File: config.mk
export PLATFORM = ihp-sg13g2
export DESIGN_NAME = clkhf_sequencer_flat
export DESIGN_NICKNAME = d
export VERILOG_FILES = /design/src/rtl/clkhf_sequencer_if.sv /design/src/rtl/clkhf_sequencer.sv /design/src/flat_wrapper.sv
export SDC_FILE = /design/constraint.sdc
export NUM_CORES = 1
export LEC_CHECK = 0
export ABC_AREA = 1
export ABC_CLOCK_PERIOD_IN_PS = 2800
export BUFFER_PORTS_ARGS = -buffer_cell sg13g2_buf_1
export CAP_MARGIN = 20
export CORE_AREA = 22 22 133 114
export DETAILED_ROUTE_END_ITERATION = 6
export DIE_AREA = 0 0 155 136
export GPL_TIMING_DRIVEN = 0
export PLACE_DENSITY_LB_ADDON = 0.25
export RECOVER_POWER = 100
export SLEW_MARGIN = 20
export SYNTH_ARGS = -nofsm -noshare
export SYNTH_HDL_FRONTEND = slang
export SYNTH_SLANG_ARGS = --single-unit
File: constraint.sdc
create_clock -name slow_clk -period 2.8 [get_ports slow_clk]
set_clock_uncertainty 0.1 [all_clocks]
set_input_delay 0.28 -clock slow_clk [delete_from_list [all_inputs] [get_ports slow_clk]]
set_output_delay 0.28 -clock slow_clk [all_outputs]
set_load 0.01 [all_outputs]
File: src/rtl/clkhf_sequencer_if.sv
// PMU <-> oscillator sequencer signal bundle.
// The PMU side drives the requests and the sequencer drives the pins and status.
interface clkhf_sequencer_if;
  logic        clkhf_powerup;
  logic        clkhf_enable;
  logic        osc_pu;
  logic        osc_en;
  logic        clk_ready;
  logic [2:0]  pwr_state;
  logic [15:0] pu_count;

  modport master (
    output clkhf_powerup, clkhf_enable,
    input  osc_pu, osc_en, clk_ready, pwr_state, pu_count
  );

  modport slave (
    input  clkhf_powerup, clkhf_enable,
    output osc_pu, osc_en, clk_ready, pwr_state, pu_count
  );
endinterface

File: src/rtl/clkhf_sequencer.sv
// SB_HFOSC power/enable sequencer on the always-on slow clock.
// Enforces settle, drain and minimum-off times and reports when the fast clock is usable.
module clkhf_sequencer #(
  parameter int unsigned CNT_W    = 16,
  parameter int unsigned PU_DELAY = 4,
  parameter int unsigned EN_DELAY = 2,
  parameter int unsigned DRAIN    = 2,
  parameter int unsigned OFF_MIN  = 3
) (
  input  logic             slow_clk,
  input  logic             rst_n,
  clkhf_sequencer_if.slave bus
);

  typedef enum logic [2:0] {
    S_OFF     = 3'd0,
    S_PWRUP   = 3'd1,
    S_STANDBY = 3'd2,
    S_ENWAIT  = 3'd3,
    S_RUN     = 3'd4,
    S_DRAINST = 3'd5,
    S_PWRDN   = 3'd6
  } state_e;

  localparam logic [CNT_W-1:0] PU_LOAD    = CNT_W'(PU_DELAY - 1);
  localparam logic [CNT_W-1:0] EN_LOAD    = CNT_W'(EN_DELAY - 1);
  localparam logic [CNT_W-1:0] DRAIN_LOAD = CNT_W'(DRAIN - 1);
  localparam logic [CNT_W-1:0] OFF_LOAD   = CNT_W'(OFF_MIN - 1);

  state_e           state_q, state_d;
  logic [CNT_W-1:0] cnt_q, cnt_d;
  logic [15:0]      pu_cnt_q;
  logic             pu_q, en_q, rdy_q;
  logic             pu_d, en_d, rdy_d;
  logic             inc;
  logic             en_req;

  assign en_req = bus.clkhf_enable & bus.clkhf_powerup;

  always_comb begin
    state_d = state_q;
    cnt_d   = cnt_q;
    inc     = 1'b0;
    case (state_q)
      S_OFF: begin
        if (bus.clkhf_powerup) begin
          state_d = S_PWRUP;
          cnt_d   = PU_LOAD;
          inc     = 1'b1;
        end
      end
      // A power-up abort outranks settle completion so the pin drops on the next edge.
      S_PWRUP: begin
        if (!bus.clkhf_powerup) begin
          state_d = S_PWRDN;
          cnt_d   = OFF_LOAD;
        end else if (cnt_q == '0) begin
          state_d = S_STANDBY;
        end else begin
          cnt_d = cnt_q - CNT_W'(1);
        end
      end
      S_STANDBY: begin
        if (!bus.clkhf_powerup) begin
          state_d = S_PWRDN;
          cnt_d   = OFF_LOAD;
        end else if (en_req) begin
          state_d = S_ENWAIT;
          cnt_d   = EN_LOAD;
        end
      end
      S_ENWAIT: begin
        if (!en_req) begin
          state_d = S_STANDBY;
        end else if (cnt_q == '0) begin
          state_d = S_RUN;
        end else begin
          cnt_d = cnt_q - CNT_W'(1);
        end
      end
      S_RUN: begin
        if (!en_req) begin
          state_d = S_DRAINST;
          cnt_d   = DRAIN_LOAD;
        end
      end
      S_DRAINST: begin
        if (cnt_q == '0) state_d = S_STANDBY;
        else             cnt_d   = cnt_q - CNT_W'(1);
      end
      S_PWRDN: begin
        if (cnt_q == '0) state_d = S_OFF;
        else             cnt_d   = cnt_q - CNT_W'(1);
      end
      default: begin
        state_d = S_OFF;
        cnt_d   = '0;
      end
    endcase
  end

  // Pin levels are decoded from the next state so they register alongside it.
  always_comb begin
    pu_d  = 1'b0;
    en_d  = 1'b0;
    rdy_d = 1'b0;
    case (state_d)
      S_PWRUP, S_STANDBY:  pu_d = 1'b1;
      S_ENWAIT, S_DRAINST: begin
        pu_d = 1'b1;
        en_d = 1'b1;
      end
      S_RUN: begin
        pu_d  = 1'b1;
        en_d  = 1'b1;
        rdy_d = 1'b1;
      end
      default: ;
    endcase
  end

  always_ff @(posedge slow_clk) begin
    if (!rst_n) begin
      state_q  <= S_OFF;
      cnt_q    <= '0;
      pu_q     <= 1'b0;
      en_q     <= 1'b0;
      rdy_q    <= 1'b0;
      pu_cnt_q <= '0;
    end else begin
      state_q <= state_d;
      cnt_q   <= cnt_d;
      pu_q    <= pu_d;
      en_q    <= en_d;
      rdy_q   <= rdy_d;
      if (inc && (pu_cnt_q != '1)) pu_cnt_q <= pu_cnt_q + 16'd1;
    end
  end

  assign bus.osc_pu    = pu_q;
  assign bus.osc_en    = en_q;
  assign bus.clk_ready = rdy_q;
  assign bus.pwr_state = state_q;
  assign bus.pu_count  = pu_cnt_q;

endmodule

File: src/flat_wrapper.sv
// flat-port wrapper written by rule: the top's interface ports become plain ports
module clkhf_sequencer_flat 
#(
  parameter int unsigned CNT_W    = 16,
  parameter int unsigned PU_DELAY = 4,
  parameter int unsigned EN_DELAY = 2,
  parameter int unsigned DRAIN    = 2,
  parameter int unsigned OFF_MIN  = 3
)
  (slow_clk, rst_n, bus_clkhf_powerup, bus_clkhf_enable, bus_osc_pu, bus_osc_en, bus_clk_ready, bus_pwr_state, bus_pu_count);
  clkhf_sequencer_if bus_i ();
  input  logic slow_clk;
  input  logic rst_n;
  input wire logic [$bits(bus_i.clkhf_powerup)-1:0] bus_clkhf_powerup;
  input wire logic [$bits(bus_i.clkhf_enable)-1:0] bus_clkhf_enable;
  output wire logic [$bits(bus_i.osc_pu)-1:0] bus_osc_pu;
  output wire logic [$bits(bus_i.osc_en)-1:0] bus_osc_en;
  output wire logic [$bits(bus_i.clk_ready)-1:0] bus_clk_ready;
  output wire logic [$bits(bus_i.pwr_state)-1:0] bus_pwr_state;
  output wire logic [$bits(bus_i.pu_count)-1:0] bus_pu_count;
  assign bus_i.clkhf_powerup = bus_clkhf_powerup;
  assign bus_i.clkhf_enable = bus_clkhf_enable;
  assign bus_osc_pu = bus_i.osc_pu;
  assign bus_osc_en = bus_i.osc_en;
  assign bus_clk_ready = bus_i.clk_ready;
  assign bus_pwr_state = bus_i.pwr_state;
  assign bus_pu_count = bus_i.pu_count;
  clkhf_sequencer #(.CNT_W(CNT_W), .PU_DELAY(PU_DELAY), .EN_DELAY(EN_DELAY), .DRAIN(DRAIN), .OFF_MIN(OFF_MIN)) u_core (.slow_clk(slow_clk), .rst_n(rst_n), .bus(bus_i));
endmodule
**After elaboration in Yosys (flattened, before gate mapping)**

Index checks and enable logic that the tools add are counted.

- Bits in registers: 38
- Logic and storage cells: 55
- Bits of input ports: 4

- Reductions and logical operators: 7
- Bitwise logic cells: 1
- Eq/ne operators: 16
- Add/subtract/negate cells: 2
- Multiplexer cells: 23

Operators with widths:

| kind | number |
|---|---|
| 16-bit 2-to-1 mux | 7 |
| 16-bit one-hot mux with 6 select lines | 1 |
| 3-bit 2-to-1 mux | 9 |
| 3-bit one-hot mux with 7 select lines | 1 |
| 16-bit by 1-bit adder with 16-bit output (second input constant) | 1 |
| 16-bit zero test | 1 |
| 16-bit != test (second input constant) | 1 |
| 16-bit by 1-bit subtractor with 16-bit output (second input constant) | 1 |
| 3-bit == test (second input constant) | 5 |
| 3-bit by 2-bit == test with 1-bit output (second input constant) | 4 |
| 3-bit by 1-bit == test with 1-bit output (second input constant) | 2 |
| 1-bit 2-to-1 mux | 5 |
| 5-bit OR reduction | 1 |
| 2-bit != test (second input constant) | 2 |
| 4-bit AND reduction | 1 |
| 3-bit zero test | 1 |
| 3-bit by 2-bit != test with 1-bit output (second input constant) | 1 |
| 3-bit OR reduction | 1 |
| 2-bit by 1-bit != test with 1-bit output (second input constant) | 1 |
| 2-bit OR reduction | 1 |
| 1-bit AND | 1 |
| 1-bit logical AND | 1 |

**Depth between registers and ports, before layout**

Gate-level depths: netlist (run 1).

- Depth in word-level cells: 7
- Depth in mapped cells: 16

**Worst setup path before layout (run 1)**

Ideal clock, no wire load.

- Path kind: reg-to-reg
- Start: register u_core.cnt_q[0]
- End: register u_core.cnt_q[6]
- Data arrival time: 1.741 ns
- Library setup time: 0.126 ns
- Required time: 2.574 ns
- Period minus slack after synthesis: 1.967 ns
- Slack: 0.833 ns
- Stages on the path, launching flop included: 16
- Path through: dfrbpq_1 nor2_2 nand4_1 nor3_2 nand3_1 nor3_2 nand3_1 nor2_2 nand3_1 buf_4 and2_1 buf_4 o21ai_1 nand2_1 nand2_1 a21oi_1

- Cells in the longest elaborated chain, start to end: 4
- Elaborated cells between the ends (all ways): 6
- Classes of those cells: 1 x add/sub; 4 x mux; 1 x reduce/logical

RTL lines:

| what | line | text |
|---|---|---|
| from (decl) | clkhf_sequencer.sv:31 | `logic [CNT_W-1:0] cnt_q, cnt_d;` |
| from (signal assigned) | clkhf_sequencer.sv:132 | `cnt_q <= cnt_d;` |
| 16-bit by 1-bit subtractor with 16-bit output or 16-bit zero test (tied branches) | -- |  |
| 16-bit 2-to-1 mux * | -- |  |
| 16-bit 2-to-1 mux, on equally long branches | clkhf_sequencer.sv:54, clkhf_sequencer.sv:73 |  |
| 16-bit one-hot mux with 6 select lines * | clkhf_sequencer.sv:44 | `case (state_q)` |

Every way passes the cells marked *; elsewhere a longest branch is shown, timed or not. The select of a mux whose other input is x is not followed.
A chain may end at the register's enable or synchronous reset.

**Final worst setup path (run 1)**

- Start: register u_core.cnt_q[0]
- End: register u_core.cnt_q[13]

Same word-level chain as after synthesis.

==> impl_results.md, run 1 <==
- Status: finished, final reports clean
- Drt wl/cell: 19.49 µm
- TritonCTS clock tree: built
- Max-fanout violation count: 0
- Routed vias: 1895
- Pin count of the biggest net entering global routing: 9
- CTS buffer count: 9
- Hold Path Depth: 3
- Gr usage total: 4.722%
- Synth unique cells: 25
- GP Congestion: 0.4785
- Share of cells above drive strength 1: 5.650%
- Dominant synthesized flop cell: dfrbpq_1
- Post-CTS resize count: 0
- Initial Utilization: 38.31%
- Std-Cell Rows: 24
- Placed instance area: about 0.0043 mm²
- Well tap count: 0
- Clk sinks: 38
- DIE AREA: 0.02108 mm²
- VDD IR max: 6054 µV
- Syn Inst Count: 275
- Top cell type's share of synthesized area: 48.31%
- Worst Path Arrival: between 2000 and 2500 ps
- Crit start category: register
- Antenna Diode Count: 0
- Worst-margin pin slew: 286.6 ps
- Worst Reg2Reg Path Length in Cells: 15
- Placement Setup Slack: 395.2 ps
- HPWL Detailed: 5358 µm
- # DRC: 0
- Crit path required time: 2800 ps
- Pwr dens: 420.8 mW/mm²
- Grt ovf: 0
- Buffer levels on the longest clock path: 2
- Slew Viols, Final: 0
- Yosys warns: 1
- Synthesized area: ~0.0039 mm²
- Setup WS post-layout: between 300 and 400 ps
- Final setup violation count: 0
- Final core occ: 44.52%
- Metal3 Wirelength: 2983 µm
- Number of fill cells in the layout: 626
- WL Metal4: 173 µm
- Critical path class: reg2reg
- Cell area after layout: 0.004478 mm²
- Ranking of synthesized cells by area: dfrbpq_1 48%, nand2_1 8.1%, a21oi_1 7.5%
- H-tree Lvls: 3
- First-pass GRT wire length: 11100 µm
- # hold bufs at CTS: 0
- Detailed router's first-iteration violation count: 97
- Tcrit/Tclk final: 88.10%
- Multi-input gate area: 0.001660 mm²
- Leading area contributor after synthesis: dfrbpq_1
- Layout area overhead: 16.20%
- Minimum clock period: roughly 2500 ps
- Worst reg-to-reg setup slack: 330 ps
- Post-CTS setup buffers: 0
- Yosys reg bits: 38
- TNS Setup: 0 ps
- FF+latch area: 0.001862 mm²
- PnR Total Power: 1.884 mW
- Final Hold Vio Count: 0
- Number of global-route vias before repair: 1865
- Die Ht: roughly 140 µm
- DRT Metal2 WL: roughly 3700 µm
- Sequential area share after synthesis: 48.31%
- Number of buffers added on ports: 24
- DRT Pass-1 Iters: 4
- Most frequent cells after synthesis: 43 x inv_1, 43 x nand2_1, 38 x dfrbpq_1
- Root Buffer: buf_4
- Reg clk slew, reported paths: 40 ps
- Syn avg cell area: 14.01 µm²
- Core box area: 0.01006 mm²
- Unrepaired setup endpoints after global routing: no
- Clk Latency, worst-skew pair: 230 ps
- Rel. slew slack: 88.57%
- Avg Vias per Cell: 5.353
- Maxcap violations: 0
- Nets: 358
- Hold Path Class: in2reg
- I/O pin cnt: 26
- DIE WIDTH: 155 µm
- Initial antenna violation count: 0
- Routed Antenna Nets: 0
- Critical Path Fanout Max: 8
- Fmax: 405.4 MHz
- Post-Route WL: 6901 µm
- Leakage: around 360 nW
- Crit path capture type: register
-- final cells by class --
type | count | share of cell area (%)
clock inverters | 2 | 0.2431
tie cells | 38 | 6.159
inverters | 43 | 5.227
multi-input cells | 185 | 37.07
plain buffers | 8 | 1.783
repair buffers | 31 | 5.024
clock buffers | 9 | 2.917
flip-flops and latches | 38 | 41.57
-- report_power, final --
group          total [mW]  switching [mW]  internal [mW]
combinational       0.725           0.458          0.267
clock               0.246           0.126          0.120
sequential          0.913          0.0468          0.867
-- registers in the layout (all words and copies together), names as in the netlist --
register / cells
u_core.bus.pu_count: 16
u_core.bus.clk_ready: 1
u_core.bus.pwr_state: 3
u_core.bus.osc_en: 1
u_core.cnt_q: 16
u_core.bus.osc_pu: 1
-- final timing paths --
check,from,end
worst max-delay path,u_core.cnt_q[0],u_core.cnt_q[13]
worst min-delay path,rst_n,u_core.cnt_q[1]
worst max register to register,u_core.cnt_q[0],u_core.cnt_q[13]
worst min register to register,u_core.cnt_q[15],u_core.cnt_q[15]
-- logic make-up after synthesis --
kind of cell	after synthesis	share of synthesized area, %
buf+inv	51	8.145
flops	38	48.31
compound gates	43	10.55
other cells	1	0.1883
xor+xnor	9	3.390
simple gates	133	29.43
-- metal layers --
metal   GRT usage (%)  vias to the layer above  part of all wire [%]
Metal5              0                        -                     0
Metal1              -                     1043                     -
Metal2          12.30                      811                    54
Metal4              0                        0                   2.5
Metal3          7.278                       41                    43
-- critical path: stages (launching register included) --
cell	delay (ps)
dfrbpq_1	210
nor2_2	90
nand4_1	240
nor3_2	190
nand3_1	250
nor3_2	180
nand3_1	210
nor2_1	140
nand3_1	100
buf_4	120
and2_1	80
buf_4	90
buf_4	80
buf_1	150
nand3_1	70
a21oi_1	70
-- through the flow --
| stage | hold slack, ps | cells |
|---|---|---|
| after CTS | 124.5 | 354 |
| after detailed placement | 197.0 | 343 |
| after global placement | 192.4 | 336 |
| after global routing | 120.3 | 354 |
| final | 130.4 | 354 |
| after floorplan | 172.1 | 312 |
-- placed cells by master, fill, tap and decap left out, drive strengths merged --
master	n
a21o	1
a21oi	33
a221oi	1
a22oi	1
and2	1
and3	1
buf	48
dfrbpq	38
inv	45
nand2	48
nand2b	4
nand3	23
nand4	6
nor2	25
nor2b	6
nor3	18
nor4	1
o21ai	7
tiehi	38
xnor2	9
(Power assumes the default switching activity.)
==> inputs of run 2 (changes only) <==
--- a/config.mk
+++ b/config.mk
@@ -9,9 +9,9 @@
 export ABC_CLOCK_PERIOD_IN_PS = 2800
 export BUFFER_PORTS_ARGS = -buffer_cell sg13g2_buf_1
 export CAP_MARGIN = 20
-export CORE_AREA = 22 22 133 114
+export CORE_AREA = 22 22 93 165
 export DETAILED_ROUTE_END_ITERATION = 6
-export DIE_AREA = 0 0 155 136
+export DIE_AREA = 0 0 115 187
 export GPL_TIMING_DRIVEN = 0
 export PLACE_DENSITY_LB_ADDON = 0.25
 export RECOVER_POWER = 100
==> impl_results.md, run 2 (same netlist as run 1, synthesis figures left out) <==
- Die Ht: 187 µm (+38%)
- Worst-margin pin slew: 279.9 ps (-6.629 ps)
- Grt ovf: 0 (unchanged)
- Number of fill cells in the layout: 627 (+0.16%)
- Critical Path Fanout Max: 8 (unchanged)
- Rel. slew slack: 88.84% (+0.26 points)
- Reg clk slew, reported paths: 30 ps (about the same)
- Hold Path Depth: 3 (unchanged)
- I/O pin cnt: 26 (unchanged)
- GP Congestion: 0.5185 (+8.4%)
- Root Buffer: buf_8
- Most frequent cells in the layout: 45 x inv_1, 44 x nand2_1, 38 x dfrbpq_1, 38 x tiehi, 37 x buf_1
- Leakage: 344.8 nW (-4.3%)
- Minimum clock period: 2467 ps (+0.4890 ps)
- Final setup violation count: 0 (unchanged)
- Clock network fraction of design power: 18.8% (+5.7 points)
- Core box area: 0.009869 mm² (-1.9%)
- Avg Vias per Cell: 5.427 (+1.4%)
- Share of cells above drive strength 1: 5.650% (unchanged)
- # hold bufs at CTS: 0 (unchanged)
- Number of buffers added on ports: 24 (unchanged)
- Pwr dens: 445.8 mW/mm² (+5.9%)
- Gr usage total: 5.300% (+0.58 points)
- CP cell instances: nor2_2, nand4_1, nor3_2, nand3_1, nor3_2, nand3_1, nor2_1, nand3_1, buf_4, and2_1, buf_4, buf_1, buf_1, nand3_1, a21oi_1
- Max-fanout violation count: 0 (unchanged)
- Worst Reg2Reg Path Length in Cells: 15 (unchanged)
- Drt wl/cell: 20.75 µm (+6.4%)
- Detailed router's first-iteration violation count: 91 (-6.2%)
- Std-Cell Rows: 37 (+54%)
- Clk Latency, worst-skew pair: 170 ps (-60 ps)
- Pin count of the biggest net entering global routing: 9 (unchanged)
- Reg power frac: 45.1% (-3.4 points)
- Slowest cell on crit path: nand4_1
- Nets: 358 (unchanged)
- H-tree Lvls: 3 (unchanged)
- Post-CTS resize count: 0 (unchanged)
- Slew Viols, Final: 0 (unchanged)
- VDD IR max: 6003 µV (-0.85%)
- CTS buffer count: 9 (unchanged)
- DIE AREA: 0.02151 mm² (+2.0%)
- Fmax: 405.3 MHz (about the same)
- Crit start category: register
- Crit path capture type: register
- Initial Utilization: 39.05% (+0.74 points)
- Int Pwr: 1.372 mW (+9.4%)
- First-pass GRT wire length: 11740 µm (+5.8%)
- TNS Setup: 0 ps (unchanged)
- Layout area overhead: 18.22%
- # DRC: 0 (unchanged)
- HPWL Detailed: 5975 µm (+12%)
- Hold Path Class: in2reg
- Net Sw Frac: 32.45% (-1.0 points)
- Routed Antenna Nets: 0 (unchanged)
- TritonCTS clock tree: built
- Routed vias: 1921 (+1.4%)
- Tcrit/Tclk final: 88.12% (about the same)
- Antenna Diode Count: 0 (unchanged)
- DIE WIDTH: 115 µm (-26%)
- Maxcap violations: 0 (unchanged)
- Status: finished, final reports clean
- Critical Path Max Stage Delay: 240 ps (about the same)
- Crit path required time: 2750 ps (-50 ps)
- Crit-path most repeated cell: nand3_1
- Number of global-route vias before repair: 1811 (-2.9%)
- Final core occ: 46.17% (+1.7 points)
- DRT Pass-1 Iters: 4 (unchanged)
- Combinational Power Share: 36.1% (-2.4 points)
- Most common cell after layout, fill and taps aside: inv_1
- Initial antenna violation count: 0 (unchanged)
- Post-Route WL: 7345 µm (+6.4%)
- Clk sinks: 38 (unchanged)
- Unrepaired setup endpoints after global routing: no
- Net Sw Power: 0.6591 mW (+4.5%)
- Buffer levels on the longest clock path: 2 (unchanged)
- Post-CTS setup buffers: 0 (unchanged)
- Worst Path Arrival: 2410 ps (-60 ps)
- Final Hold Vio Count: 0 (unchanged)
- Critical path class: reg2reg
- Well tap count: 0 (unchanged)
## run 2: worst max-delay path, delay by kind of cell (launching register included)
kind                   cells  cell delay, ps
AO/OA/AOI/OAI              1              60
buffers and inverters      4             470
AND/OR/NAND/NOR           10            1520
flip-flops                 1             200
## run 2: path summary, 6_finish.rpt
kind	slack, ps	to	start
min	190	u_core.bus.pu_count[14]	rst_n
min reg2reg	200	u_core.cnt_q[7]	u_core.cnt_q[7]
max reg2reg	330	u_core.cnt_q[14]	u_core.cnt_q[0]
max	330	u_core.cnt_q[14]	u_core.cnt_q[0]
## run 2: layout make-up
class,instances,area (µm²),area share (%)
inverters,43,234.1,5.137
clock buffers,9,212.3,4.660
plain buffers,8,72.58,1.593
tie cells,38,275.8,6.053
repair buffers,31,225.0,4.938
clock inverters,2,10.89,0.2389
flip-flops and latches,38,1862,40.86
multi-input cells,185,1664,36.52
## run 2: power groups by stage
stage          clock network (mW)  logic [mW]  registers [mW]
2_1_floorplan                   0       0.556           0.922
3_3_place_gp                    0       0.723           0.921
3_5_place_dp                    0       0.750           0.924
4_1_cts                     0.395       0.753           0.918
5_1_grt                     0.417       0.832           0.926
6_report                    0.382       0.733           0.916
## run 2: stage by stage
stage / setup slack, ps / instance area [µm²] / power, mW / hold WS, ps / std cells
CTS: 365.7 / 4570 / 2.065 / 187.3 / 354
global route: 99.55 / 4556 / 2.175 / 211.5 / 354
global placement: 511.8 / 4297 / 1.644 / 192.3 / 336
finish: 332.8 / 4556 / 2.031 / 192.6 / 354
detailed placement: 371.7 / 4347 / 1.675 / 197.6 / 343
floorplan: 833.4 / 4122 / 1.478 / 172.1 / 312
## run 2: per-layer routing
layer,track usage [%],wire length [µm]
Metal4,0,378
Metal5,0,0
Metal3,6.328,2445
Metal2,16.06,4521
